### src/rtl/muldiv_pkg.sv
// muldiv_pkg: shared op codes, sequencer state encoding and helpers for muldiv_seq.
// Contents: OP_* instruction codes, state_t (IDLE/MUL/DIV/FIX), DIV_CYCLES, CNT_W, mag32().
// No logic of its own; imported by muldiv_seq and div_step.
package muldiv_pkg;

  localparam logic [2:0] OP_MULT  = 3'b000;
  localparam logic [2:0] OP_MULTU = 3'b001;
  localparam logic [2:0] OP_DIV   = 3'b010;
  localparam logic [2:0] OP_DIVU  = 3'b011;
  localparam logic [2:0] OP_MTHI  = 3'b100;
  localparam logic [2:0] OP_MTLO  = 3'b101;

  // One restoring step per quotient bit.
  localparam int DIV_CYCLES = 32;

  // Counter width: holds DIV_CYCLES (32) and MUL_LAT (1..8).
  localparam int CNT_W = 6;

  typedef enum logic [1:0] {
    IDLE = 2'd0,
    MUL  = 2'd1,
    DIV  = 2'd2,
    FIX  = 2'd3
  } state_t;

  // Two's-complement magnitude. 32'h8000_0000 maps to itself, which is the
  // correct unsigned magnitude of -2^31.
  function automatic logic [31:0] mag32(input logic [31:0] x);
    return x[31] ? (~x + 32'd1) : x;
  endfunction

endpackage

### src/rtl/div_step.sv
// div_step: one restoring-division iteration on unsigned magnitudes.
// Latency: combinational, zero cycles.
// Backpressure: none; the caller registers the outputs once per cycle.
// Ports: rem_in/quo_in/dvs in (partial remainder, quotient/dividend shift
//        register, divisor); rem_out/quo_out are the next iteration state.
module div_step
  import muldiv_pkg::*;
(
  input  logic [32:0] rem_in,
  input  logic [31:0] quo_in,
  input  logic [31:0] dvs,
  output logic [32:0] rem_out,
  output logic [31:0] quo_out
);

  logic [33:0] shifted;
  logic [33:0] trial;

  // Shift the next dividend bit into the remainder and try to subtract the
  // divisor. A set MSB means the subtraction went negative: restore.
  assign shifted = {rem_in, quo_in[31]};
  assign trial   = shifted - {2'b00, dvs};

  always_comb begin
    rem_out = shifted[32:0];
    quo_out = {quo_in[30:0], 1'b0};
    if (!trial[33]) begin
      rem_out = trial[32:0];
      quo_out = {quo_in[30:0], 1'b1};
    end
  end

endmodule

### src/rtl/muldiv_seq.sv
// muldiv_seq: multi-cycle MULT/MULTU/DIV/DIVU/MTHI/MTLO sequencer owning HI/LO.
// Latency: MTHI/MTLO 1 cycle; MUL MUL_LAT cycles; DIV 33 cycles (32 steps + sign fix).
// Backpressure: start is ignored while busy; stall = busy & (start | rd_hilo) holds the pipe.
// Ports: clk, rst (sync, active-high); start/op/a/b issue an instruction;
//        rd_hilo flags MFHI/MFLO in execute; cancel aborts the in-flight op;
//        hi/lo are the architectural registers; busy/stall/done report progress.
module muldiv_seq
  import muldiv_pkg::*;
#(
  parameter int MUL_LAT = 4
) (
  input  logic        clk,
  input  logic        rst,
  input  logic        start,
  input  logic [2:0]  op,
  input  logic [31:0] a,
  input  logic [31:0] b,
  input  logic        rd_hilo,
  input  logic        cancel,
  output logic [31:0] hi,
  output logic [31:0] lo,
  output logic        busy,
  output logic        stall,
  output logic        done
);

  state_t           state;
  logic [CNT_W-1:0] cnt;

  // Multiply operands; op_a also keeps the raw dividend for divide-by-zero.
  logic [31:0] op_a;
  logic [31:0] op_b;
  logic        mul_sgn;

  // Divide datapath, all on magnitudes.
  logic [32:0] rem;
  logic [31:0] quo;
  logic [31:0] dvs;
  logic        neg_q;
  logic        neg_r;
  logic        div_zero;

  logic [32:0] rem_nxt;
  logic [31:0] quo_nxt;
  logic [63:0] ext_a;
  logic [63:0] ext_b;
  logic [63:0] product;
  logic [31:0] q_fix;
  logic [31:0] r_fix;
  logic        div_sgn;

  div_step u_div_step (
    .rem_in  (rem),
    .quo_in  (quo),
    .dvs     (dvs),
    .rem_out (rem_nxt),
    .quo_out (quo_nxt)
  );

  // Extend to 64 bits first; the low 64 bits of the product are then correct
  // for both signed and unsigned operands.
  assign ext_a   = mul_sgn ? {{32{op_a[31]}}, op_a} : {32'd0, op_a};
  assign ext_b   = mul_sgn ? {{32{op_b[31]}}, op_b} : {32'd0, op_b};
  assign product = ext_a * ext_b;

  // Truncating division: quotient negative when signs differ, remainder
  // follows the dividend.
  assign q_fix = neg_q ? (~quo + 32'd1) : quo;
  assign r_fix = neg_r ? (~rem[31:0] + 32'd1) : rem[31:0];

  assign div_sgn = (op == OP_DIV);

  assign busy  = (state != IDLE);
  assign stall = busy & (start | rd_hilo);

  always_ff @(posedge clk) begin
    if (rst) begin
      state    <= IDLE;
      cnt      <= '0;
      hi       <= '0;
      lo       <= '0;
      done     <= 1'b0;
      op_a     <= '0;
      op_b     <= '0;
      mul_sgn  <= 1'b0;
      rem      <= '0;
      quo      <= '0;
      dvs      <= '0;
      neg_q    <= 1'b0;
      neg_r    <= 1'b0;
      div_zero <= 1'b0;
    end else begin
      done <= 1'b0;
      case (state)
        IDLE: begin
          if (start && !cancel) begin
            case (op)
              OP_MTHI: hi <= a;
              OP_MTLO: lo <= a;
              OP_MULT, OP_MULTU: begin
                op_a    <= a;
                op_b    <= b;
                mul_sgn <= (op == OP_MULT);
                cnt     <= CNT_W'(MUL_LAT);
                state   <= MUL;
              end
              OP_DIV, OP_DIVU: begin
                op_a     <= a;
                rem      <= '0;
                quo      <= div_sgn ? mag32(a) : a;
                dvs      <= div_sgn ? mag32(b) : b;
                neg_q    <= div_sgn & (a[31] ^ b[31]);
                neg_r    <= div_sgn & a[31];
                div_zero <= (b == 32'd0);
                cnt      <= CNT_W'(DIV_CYCLES);
                state    <= DIV;
              end
              default: ;
            endcase
          end
        end

        MUL: begin
          if (cancel) begin
            state <= IDLE;
            cnt   <= '0;
          end else if (cnt == CNT_W'(1)) begin
            {hi, lo} <= product;
            done     <= 1'b1;
            cnt      <= '0;
            state    <= IDLE;
          end else begin
            cnt <= cnt - CNT_W'(1);
          end
        end

        DIV: begin
          if (cancel) begin
            state <= IDLE;
            cnt   <= '0;
          end else begin
            rem <= rem_nxt;
            quo <= quo_nxt;
            cnt <= cnt - CNT_W'(1);
            if (cnt == CNT_W'(1)) state <= FIX;
          end
        end

        FIX: begin
          if (!cancel) begin
            if (div_zero) begin
              lo <= 32'hFFFF_FFFF;
              hi <= op_a;
            end else begin
              lo <= q_fix;
              hi <= r_fix;
            end
            done <= 1'b1;
          end
          state <= IDLE;
        end

        default: state <= IDLE;
      endcase
    end
  end

endmodule

### config.mk
export PLATFORM = ihp-sg13g2
export DESIGN_NAME = muldiv_seq
export DESIGN_NICKNAME = d
export VERILOG_FILES = /design/src/rtl/muldiv_pkg.sv /design/src/rtl/div_step.sv /design/src/rtl/muldiv_seq.sv
export SDC_FILE = /design/constraint.sdc
export NUM_CORES = 2
export LEC_CHECK = 0
export ABC_CLOCK_PERIOD_IN_PS = 14900
export BUFFER_PORTS_ARGS = -buffer_cell sg13g2_buf_2
export CAP_MARGIN = 20
export CELL_PAD_IN_SITES_DETAIL_PLACEMENT = 1
export CELL_PAD_IN_SITES_GLOBAL_PLACEMENT = 1
export CORE_AREA = 18 18 591 594
export CTS_BUF_LIST = sg13g2_buf_8
export DETAILED_ROUTE_END_ITERATION = 10
export DIE_AREA = 0 0 609 612
export HOLD_SLACK_MARGIN = 0.02
export PLACE_DENSITY = 0.82
export SETUP_SLACK_MARGIN = 0.1
export SYNTH_ARGS = -nofsm -noshare
export SYNTH_HDL_FRONTEND = slang
export SYNTH_SLANG_ARGS = --single-unit
export TNS_END_PERCENT = 30
### constraint.sdc
create_clock -name clk -period 14.9 [get_ports clk]
set_input_delay 4.47 -clock clk [delete_from_list [all_inputs] [get_ports clk]]
set_output_delay 4.47 -clock clk [all_outputs]
set_load 0.01 [all_outputs]
### ihp-sg13g2_excerpts/config.mk
# Excerpt of ihp-sg13g2/config.mk
# A value set with ?= is a default, which the design's own settings replace.
export DONT_USE_CELLS += \
sg13g2_lgcp_1 \
sg13g2_sighold \
sg13g2_slgcp_1 \
sg13g2_dfrbp_2
export IO_PLACER_V ?= Metal2
export IO_PLACER_H ?= Metal3
export MIN_ROUTING_LAYER    ?= Metal2
export MAX_ROUTING_LAYER    ?= Metal5
### ihp-sg13g2_excerpts/tech.lef
# Excerpt of ihp-sg13g2/lef/sg13g2_tech.lef
LAYER Metal2
  TYPE ROUTING ;
  DIRECTION VERTICAL ;
  PITCH 0.48 ;
  WIDTH 0.20 ;
END Metal2
LAYER Metal3
  TYPE ROUTING ;
  DIRECTION HORIZONTAL ;
  PITCH 0.42 ;
  WIDTH 0.20 ;
END Metal3
LAYER Metal4
  TYPE ROUTING ;
  DIRECTION VERTICAL ;
  PITCH 0.48 ;
  WIDTH 0.20 ;
END Metal4
LAYER Metal5
  TYPE ROUTING ;
  DIRECTION HORIZONTAL ;
  PITCH 0.42 ;
  WIDTH 0.20 ;
END Metal5
# Excerpt of ihp-sg13g2/lef/sg13g2_stdcell.lef
SITE CoreSite
  CLASS CORE ;
  SIZE 0.48 BY 3.78 ;
END CoreSite
### ihp-sg13g2_excerpts/setRC.tcl
# Excerpt of ihp-sg13g2/setRC.tcl
# kohm/um and pF/um, for estimates until the routed wires are extracted.
set_layer_rc -layer Metal2 -resistance 2.53519E-03 -capacitance 1.69121E-04
set_layer_rc -layer Metal3 -resistance 1.54329E-03 -capacitance 1.82832E-04
set_layer_rc -layer Metal4 -resistance 6.31424E-04 -capacitance 1.66454E-04
set_layer_rc -layer Metal5 -resistance 6.84051E-04 -capacitance 8.57431E-05
set_wire_rc -signal -resistance 2.07259E-03 -capacitance 1.73072E-04
set_wire_rc -clock -resistance 2.48603E-03 -capacitance 1.44812E-04
### ihp-sg13g2_excerpts/cells.lib
/* Parts of the Liberty data used for synthesis and timing (excerpt, values as in the source). It
   holds, for a selection of cell families, the type with the most total area after synthesis. It
   also covers part of the worst setup path after synthesis. Delay tables are given for some arcs of
   that path, cut to the rows and columns near its slews and loads. Other cells, attributes and
   tables are omitted. */
/* ihp-sg13g2/lib/sg13g2_stdcell_typ_1p20V_25C.lib */
library (sg13g2_stdcell_typ_1p20V_25C) {
  delay_model : table_lookup;
  capacitive_load_unit (1,pf);
  leakage_power_unit : "1pW";
  time_unit : "1ns";
  voltage_unit : "1V";
  nom_temperature : 25;
  nom_voltage : 1.2;
  operating_conditions (sg13g2_stdcell_typ_1p20V_25C) {
    process : 1;
    temperature : 25;
    voltage : 1.2;
  }
  lu_table_template (TIMING_DELAY_7x7ds1) {
    variable_1 : input_net_transition;
    variable_2 : total_output_net_capacitance;
  }
  cell (sg13g2_a21oi_1) {
    area : 9.072;
    cell_leakage_power : 114.477;
    pin (Y) {
      direction : "output";
      function : "!((A1*A2)+B1)";
      max_capacitance : 0.3;
    }
    pin (A1) {
      direction : "input";
      capacitance : 0.00301392;
    }
    pin (A2) {
      direction : "input";
      capacitance : 0.00304949;
    }
    pin (B1) {
      direction : "input";
      capacitance : 0.00287829;
    }
  }
  cell (sg13g2_buf_1) {
    area : 7.2576;
    pin (X) {
      direction : "output";
      function : "A";
      max_capacitance : 0.3;
      timing () {
        related_pin : "A";
        timing_sense : positive_unate;
        timing_type : combinational;
        cell_rise (TIMING_DELAY_7x7ds1) {
          index_1 ("0.0186, 0.0966, 0.174");
          index_2 ("0.001, 0.0234");
          values ( \
            "0.0497009, 0.115315", \
            "0.0829743, 0.149228", \
            "0.103788, 0.170779" \
          );
        }
      }
    }
    pin (A) {
      direction : "input";
      capacitance : 0.00226339;
    }
  }
  cell (sg13g2_dfrbpq_1) {
    area : 48.9888;
    cell_leakage_power : 510.516;
    pin (Q) {
      direction : "output";
      function : "IQ";
      max_capacitance : 0.3;
    }
    pin (CLK) {
      direction : "input";
      capacitance : 0.00276968;
    }
    pin (D) {
      direction : "input";
      capacitance : 0.00141962;
    }
    pin (RESET_B) {
      direction : "input";
      capacitance : 0.00508666;
    }
    ff (IQ,IQN) {
      clear : "RESET_B'";
      clocked_on : "CLK";
      next_state : "D";
    }
  }
  cell (sg13g2_nand2_1) {
    area : 7.2576;
    cell_leakage_power : 81.2456;
    pin (Y) {
      direction : "output";
      function : "!(A*B)";
      max_capacitance : 0.3;
    }
    pin (A) {
      direction : "input";
      capacitance : 0.00288593;
    }
    pin (B) {
      direction : "input";
      capacitance : 0.00297812;
    }
  }
  cell (sg13g2_nor2_1) {
    area : 7.2576;
    pin (Y) {
      direction : "output";
      function : "!(A+B)";
      max_capacitance : 0.3;
      timing () {
        related_pin : "A";
        timing_sense : negative_unate;
        timing_type : combinational;
        cell_fall (TIMING_DELAY_7x7ds1) {
          index_1 ("0.0186, 0.0966, 0.174");
          index_2 ("0.001, 0.0234");
          values ( \
            "0.025147, 0.0766595", \
            "0.0514367, 0.123247", \
            "0.0665129, 0.158645" \
          );
        }
      }
      timing () {
        related_pin : "B";
        timing_sense : negative_unate;
        timing_type : combinational;
        cell_rise (TIMING_DELAY_7x7ds1) {
          index_1 ("0.0186, 0.0966");
          index_2 ("0.001, 0.0234");
          values ( \
            "0.0354437, 0.167884", \
            "0.0583183, 0.203188" \
          );
        }
      }
    }
    pin (A) {
      direction : "input";
      capacitance : 0.00304068;
    }
    pin (B) {
      direction : "input";
      capacitance : 0.00291906;
    }
  }
  cell (sg13g2_o21ai_1) {
    area : 9.072;
    cell_leakage_power : 126.64;
    pin (Y) {
      direction : "output";
      function : "!((A1+A2)*B1)";
      max_capacitance : 0.3;
    }
    pin (A1) {
      direction : "input";
      capacitance : 0.00337155;
    }
    pin (A2) {
      direction : "input";
      capacitance : 0.0033406;
    }
    pin (B1) {
      direction : "input";
      capacitance : 0.00320963;
    }
  }
  cell (sg13g2_xnor2_1) {
    area : 14.5152;
    cell_leakage_power : 194.767;
    pin (Y) {
      direction : "output";
      function : "!(A^B)";
      max_capacitance : 0.3;
    }
    pin (A) {
      direction : "input";
      capacitance : 0.00562179;
    }
    pin (B) {
      direction : "input";
      capacitance : 0.00508831;
    }
  }
}
* Word level (Yosys, flattened, before mapping)
Cells that the tools add are included.
** Operators by class
- $mul :: 1
- Reductions and logical operators :: 20
- Equal/unequal tests :: 20
- $add $sub $neg :: 6
- Mux-type cells :: 49
- Bitwise operators :: 9
** Operators by type and width (count)
- 32-bit two-way mux :: 21
- 32-bit case mux with 3 select lines :: 2
- 33-bit two-way mux :: 4
- 32-bit by 1-bit adder with 32-bit output (second input constant) :: 4
- 64-bit two-way mux :: 2
- 32-bit inverter :: 4
- 33-bit case mux with 2 select lines :: 1
- 64-bit by 64-bit multiplier with 64-bit output :: 1
- 32-bit case mux with 2 select lines :: 1
- 34-bit by 32-bit subtractor with 34-bit output :: 1
- 32-bit logical NOT :: 1
- 6-bit two-way mux :: 4
- 6-bit case mux with 3 select lines :: 1
- 2-bit != test (second input constant) :: 8
- 6-bit case mux with 2 select lines :: 1
- 3-bit AND reduction :: 4
- 6-bit AND reduction :: 2
- 2-bit two-way mux :: 5
- 3-bit != test (second input constant) :: 3
- 2-bit case mux with 4 select lines :: 1
- 4-bit AND reduction :: 2
- 3-bit by 2-bit == test with 1-bit output (second input constant) :: 2
- 3-bit == test (second input constant) :: 2
- 6-bit by 1-bit == test with 1-bit output (second input constant) :: 1
- 18 further kinds :: 27
** Storage, ports and cells
- Input port bits :: 72
- Register bits :: 238
- Output and inout bits :: 67
- Word-level logic and storage cells :: 119

* Logic depth before layout (Yosys ltp)
- Depth in word-level cells :: 7
- Depth in mapped cells :: 52
- Depth with buffers taken out :: 35

* Hierarchy
From an unflattened synthesis, not the netlist that was laid out.
** Second synthesis, totals
- Cell total of the unflattened synthesis :: 14567
- Area total of the unflattened synthesis :: 158878.1 µm²
** Modules (own cells, without submodules)
- muldiv_seq :: cells an instance 14174, instances 1, area each 154745.1 µm², sequential area each 11659.3 µm²
- div_step :: cells an instance 393, instances 1, area each 4133.0 µm², sequential area each 0.0 µm²

* Worst setup path after synthesis
No wires, ideal clock.
- Kind :: in2out
- From :: input start
- To :: output stall
- Arrival :: 4.680 ns
- Required time :: 10.430 ns
- Path buffers :: 1
- Path slack :: 5.750 ns
- Stages :: 3
- Cells stage by stage :: buf_1 > nor2_1 > nor2_1
** Between the ends
- Longest elaborated chain between the ends :: 2
** RTL lines
- start: declaration :: line muldiv_seq.sv:14 : input logic start,
- 1-bit bitwise OR :: line muldiv_seq.sv:74 : assign stall = busy & (start | rd_hilo);
- 1-bit AND :: line muldiv_seq.sv:74
- end: declaration :: line muldiv_seq.sv:23 : output logic stall,
No other way between the ends.

* Worst setup path in the final report
Same ends and word-level chain as after synthesis.

* The excerpt's cells in the synthesized netlist
** Cells by type
- xnor2_1 :: count 2173, total area 31541.5 µm²
- nand2_1 :: count 2367, total area 17178.7 µm²
- o21ai_1 :: count 1429, total area 12963.9 µm²
- dfrbpq_1 :: count 238, total area 11659.3 µm²
- a21oi_1 :: count 1141, total area 10351.2 µm²
- buf_1 :: count 1299, total area 9427.6 µm²
- nor2_1 :: count 1031, total area 7482.6 µm²
- types not in the excerpt (33) :: count 5149, total area 59600.5 µm²
- all cells :: count 14827, total area 160205.3 µm²

* Cell delays on the worst setup path before layout
No wires, ideal clock.
** Start of the path
- Kind :: in2out
- Input arrival :: 4.4700 ns
** Arcs
- buf_1 :: timing arc A to X, transitions rise to rise, slew at the input 0.0000 ns, load 0.0122 pF, arc delay 0.0745 ns, arrival at the output 4.5445 ns
- nor2_1 :: timing arc A to Y, transitions rise to fall, slew at the input 0.0588 ns, load 0.0028 pF, arc delay 0.0438 ns, arrival at the output 4.5882 ns
- nor2_1 :: timing arc B to Y, transitions fall to rise, slew at the input 0.0278 ns, load 0.0100 pF, arc delay 0.0920 ns, arrival at the output 4.6802 ns
** At the end point
- Arrival :: 4.6802 ns
- Required time :: 10.4300 ns
- Path slack :: 5.7498 ns

==> reports/summary.txt <==
status - finished clean
crit path launch type - primary input
highest-count cells in the layout ignoring fill and taps - 2367 x sg13g2_nand2_1, 2173 x sg13g2_xnor2_1, 1429 x sg13g2_o21ai_1, 1141 x sg13g2_a21oi_1, 1031 x sg13g2_nor2_1
Clock Sinks - 238
Bufs on Longest Clock Path - 3
TritonCTS Buffers - 39
CP required - 10430 ps
clock latency on the worst-skew pair - 300 ps
maximum frequency from static timing analysis - 109 MHz
total routing resource utilization after global routing - 15.5%
Relative slew margins - 59.9%
floorplan die area - 373000 um^2
crit path from - start
cell type group with the largest total delay on the critical path - buffers and inverters
RSZ-0062 raised after global routing - false
cell types occupying the most area after synthesis - sg13g2_xnor2_1 20%, sg13g2_nand2_1 11%, sg13g2_o21ai_1 8.1%
number of antenna violations at the first check in global routing - 3
worst-path maximum fanout - 4
Starting Density - 48.7%
post-cts gate resize count - 0
number of buffer and inverter stages on the critical path - 2
die height - 612 um
Tightest Pin Transition - 1010 ps
gate count of the mapped netlist - 14800
Yosys top cell by area - sg13g2_xnor2_1
drc violations - 0
number of max-fanout violations in the final report - 0
core footprint - 329000 um^2
Max stage delay cell, worst path - sg13g2_buf_2
Fin Setup TNS - 0 ps
Final Max Slew Viols - 0
post-layout minimum cycle time - 9210 ps
clock input transition at the sequential cells of the worst setup and hold paths - 30 ps
number of max-cap violations - 0
H-tree depth - 3
Fin Clk Skew - 16.1 ps
total placed instance area - 151000 um^2
average wire length per cell after detail routing - 32.7 um
Setup crit end kind - primary output
worst path arrival time - 4740 ps
clock tree from TritonCTS - done
half-perimeter wire length of the detailed placement result - 404 mm
tap cell count - 0
Routed Antenna Nets - 0
iteration count of the initial detailed-routing pass - 6
hold buffers post-CTS - 0
total congestion overflow after global routing - 0
number of standard-cell rows in the floorplan - 152
Starting DRT DRC Count - 7713
yosys warns - 1
die span in x - 609 um
number of setup buffers added after CTS - 0
category of the critical setup timing path - primary input to primary output
number of vias after detailed routing - 97400
area growth from synthesis to layout - -5.31%
vias in the first global route - 93400
commonest non-fill, non-tap cell in the layout - sg13g2_nand2_1
Final Setup Violations - 0
largest net degree at the start of global routing - 9
Worst IR Drop VDD - 0.834 mV
total length of routed wires - 467 mm
number of failing hold endpoints at the final stage - 0
share of the yosys chip area belonging to registers - 7.28%
count of different cell masters after synthesis - 40
Via-to-Cell Ratio - 6.82
fin nets - 14300
Synth Cell Area - 160000 um^2
final standard cell area without fillers - 152000 um^2
startpoint of the worst register-to-register path - op_b[15]
start point of the worst min-delay path - op_b[25]
Mean Syn Cell Area - 10.8 um^2
wire length of the first global-routing pass - 687 mm
top-level I/O count - 139
Routability Congestion - 0.565
fraction of final layout cells with drive strength greater than 1 - 1.45%
PortBufs - 138
root buffer cell - sg13g2_buf_8
total power per unit cell area - 11.4 nW/um^2
worst min-delay path category - register to register
Yosys reg bits - 238
portion of the clock cycle consumed by the worst path in the final layout - 61.8%
share of the synthesized area in the top cell type - 19.7%
Leak - 9960 nW
list of cells traversed by the critical path - buf_2 -> nor2_1 -> nor2_1 -> buf_2
largest stage delay on the critical path - 90 ps
-- Yosys cell counts (all sizes together) --
library cell / number
nand2: 2369
nor3: 286
a22oi: 356
and3: 114
a221oi: 159
and2: 329
nor2: 1033
nor2b: 209
nand4: 326
nor4: 69
and4: 48
o21ai: 1429
mux4: 2
tiehi: 1
mux2: 88
inv: 335
nand3b: 49
buf: 1990
or4: 14
or2: 232
or3: 104
xor2: 749
xnor2: 2173
nand2b: 324
a21o: 356
a21oi: 1149
nand3: 296
dfrbpq: 238
-- state kept, by name (all words and copies together), names as in the netlist, 2 cells and up --
name	count
rem	33
state	2
quo	32
dvs	32
cnt	6
op_a	32
op_b	32
hi	32
lo	32
-- worst register-to-register path, delay by kind of cell (launching register included) --
kind,cells,stage delay (ps)
compound gates,16,2350
xor+xnor,8,2240
flops,1,350
buf+inv,6,1630
simple gates,9,1510
-- cell type report --
type | instances | area [um^2]
diodes | 1 | 5.44
clock buffers | 41 | 967
repair buffers | 1159 | 8660
inverters | 335 | 1830
flip-flops and latches | 238 | 11700
multi-input cells | 12300 | 127000
clock inverters | 2 | 10.9
fillers | 26600 | 177000
tie cells | 238 | 1730
-- final timing paths --
kind	endpoint	slack [ps]	cells past startpoint
worst max-delay path	stall	5690	4
worst min-delay path	op_b[25]	300	2
worst max register to register	hi[30]	6720	39
worst min register to register	op_b[25]	300	2
-- cell families (layout without fill, tap and decap cells) --
group           after synthesis  after routing  share of synthesized area, %
xor+xnor                   2922           2922                          26.5
buf+inv                    2325           1537                          13.5
compound gates             3449           3449                          21.3
mux                          90             90                          1.04
flops                       238            238                          7.28
other cells                   1            239                       0.00453
simple gates               5802           5802                          30.3
-- layer usage --
| layer | up-vias | wire (um) | track usage, % |
|---|---|---|---|
| Metal1 | 47300 | - | - |
| Metal2 | 45800 | 216000 | 36.0 |
| Metal3 | 4216 | 207000 | 25.0 |
| Metal4 | 134 | 42500 | 1.95 |
| Metal5 | - | 1890 | 0.0640 |
-- through the flow --
stage | setup slack [ps] | util (%) | hold slack [ps] | cells | total power, mW
final | 5690 | 46.1 | 298 | 14300 | 1.73
after global routing | 5640 | 46.1 | 311 | 14300 | 1.79
after CTS | 5680 | 46.1 | 300 | 14300 | 1.71
after detailed placement | 5680 | 45.8 | 291 | 14200 | 1.34
after global placement | 5680 | 45.8 | 284 | 14200 | 1.33
after floorplan | 5750 | - | 273 | 15100 | 1.24
-- report_power, final --
group,internal (mW),switching (mW)
Clock,0.204,0.177
Combinational,0.137,0.308
Sequential,0.882,0.0162
Note: power is estimated with default switching activity, not from simulation.
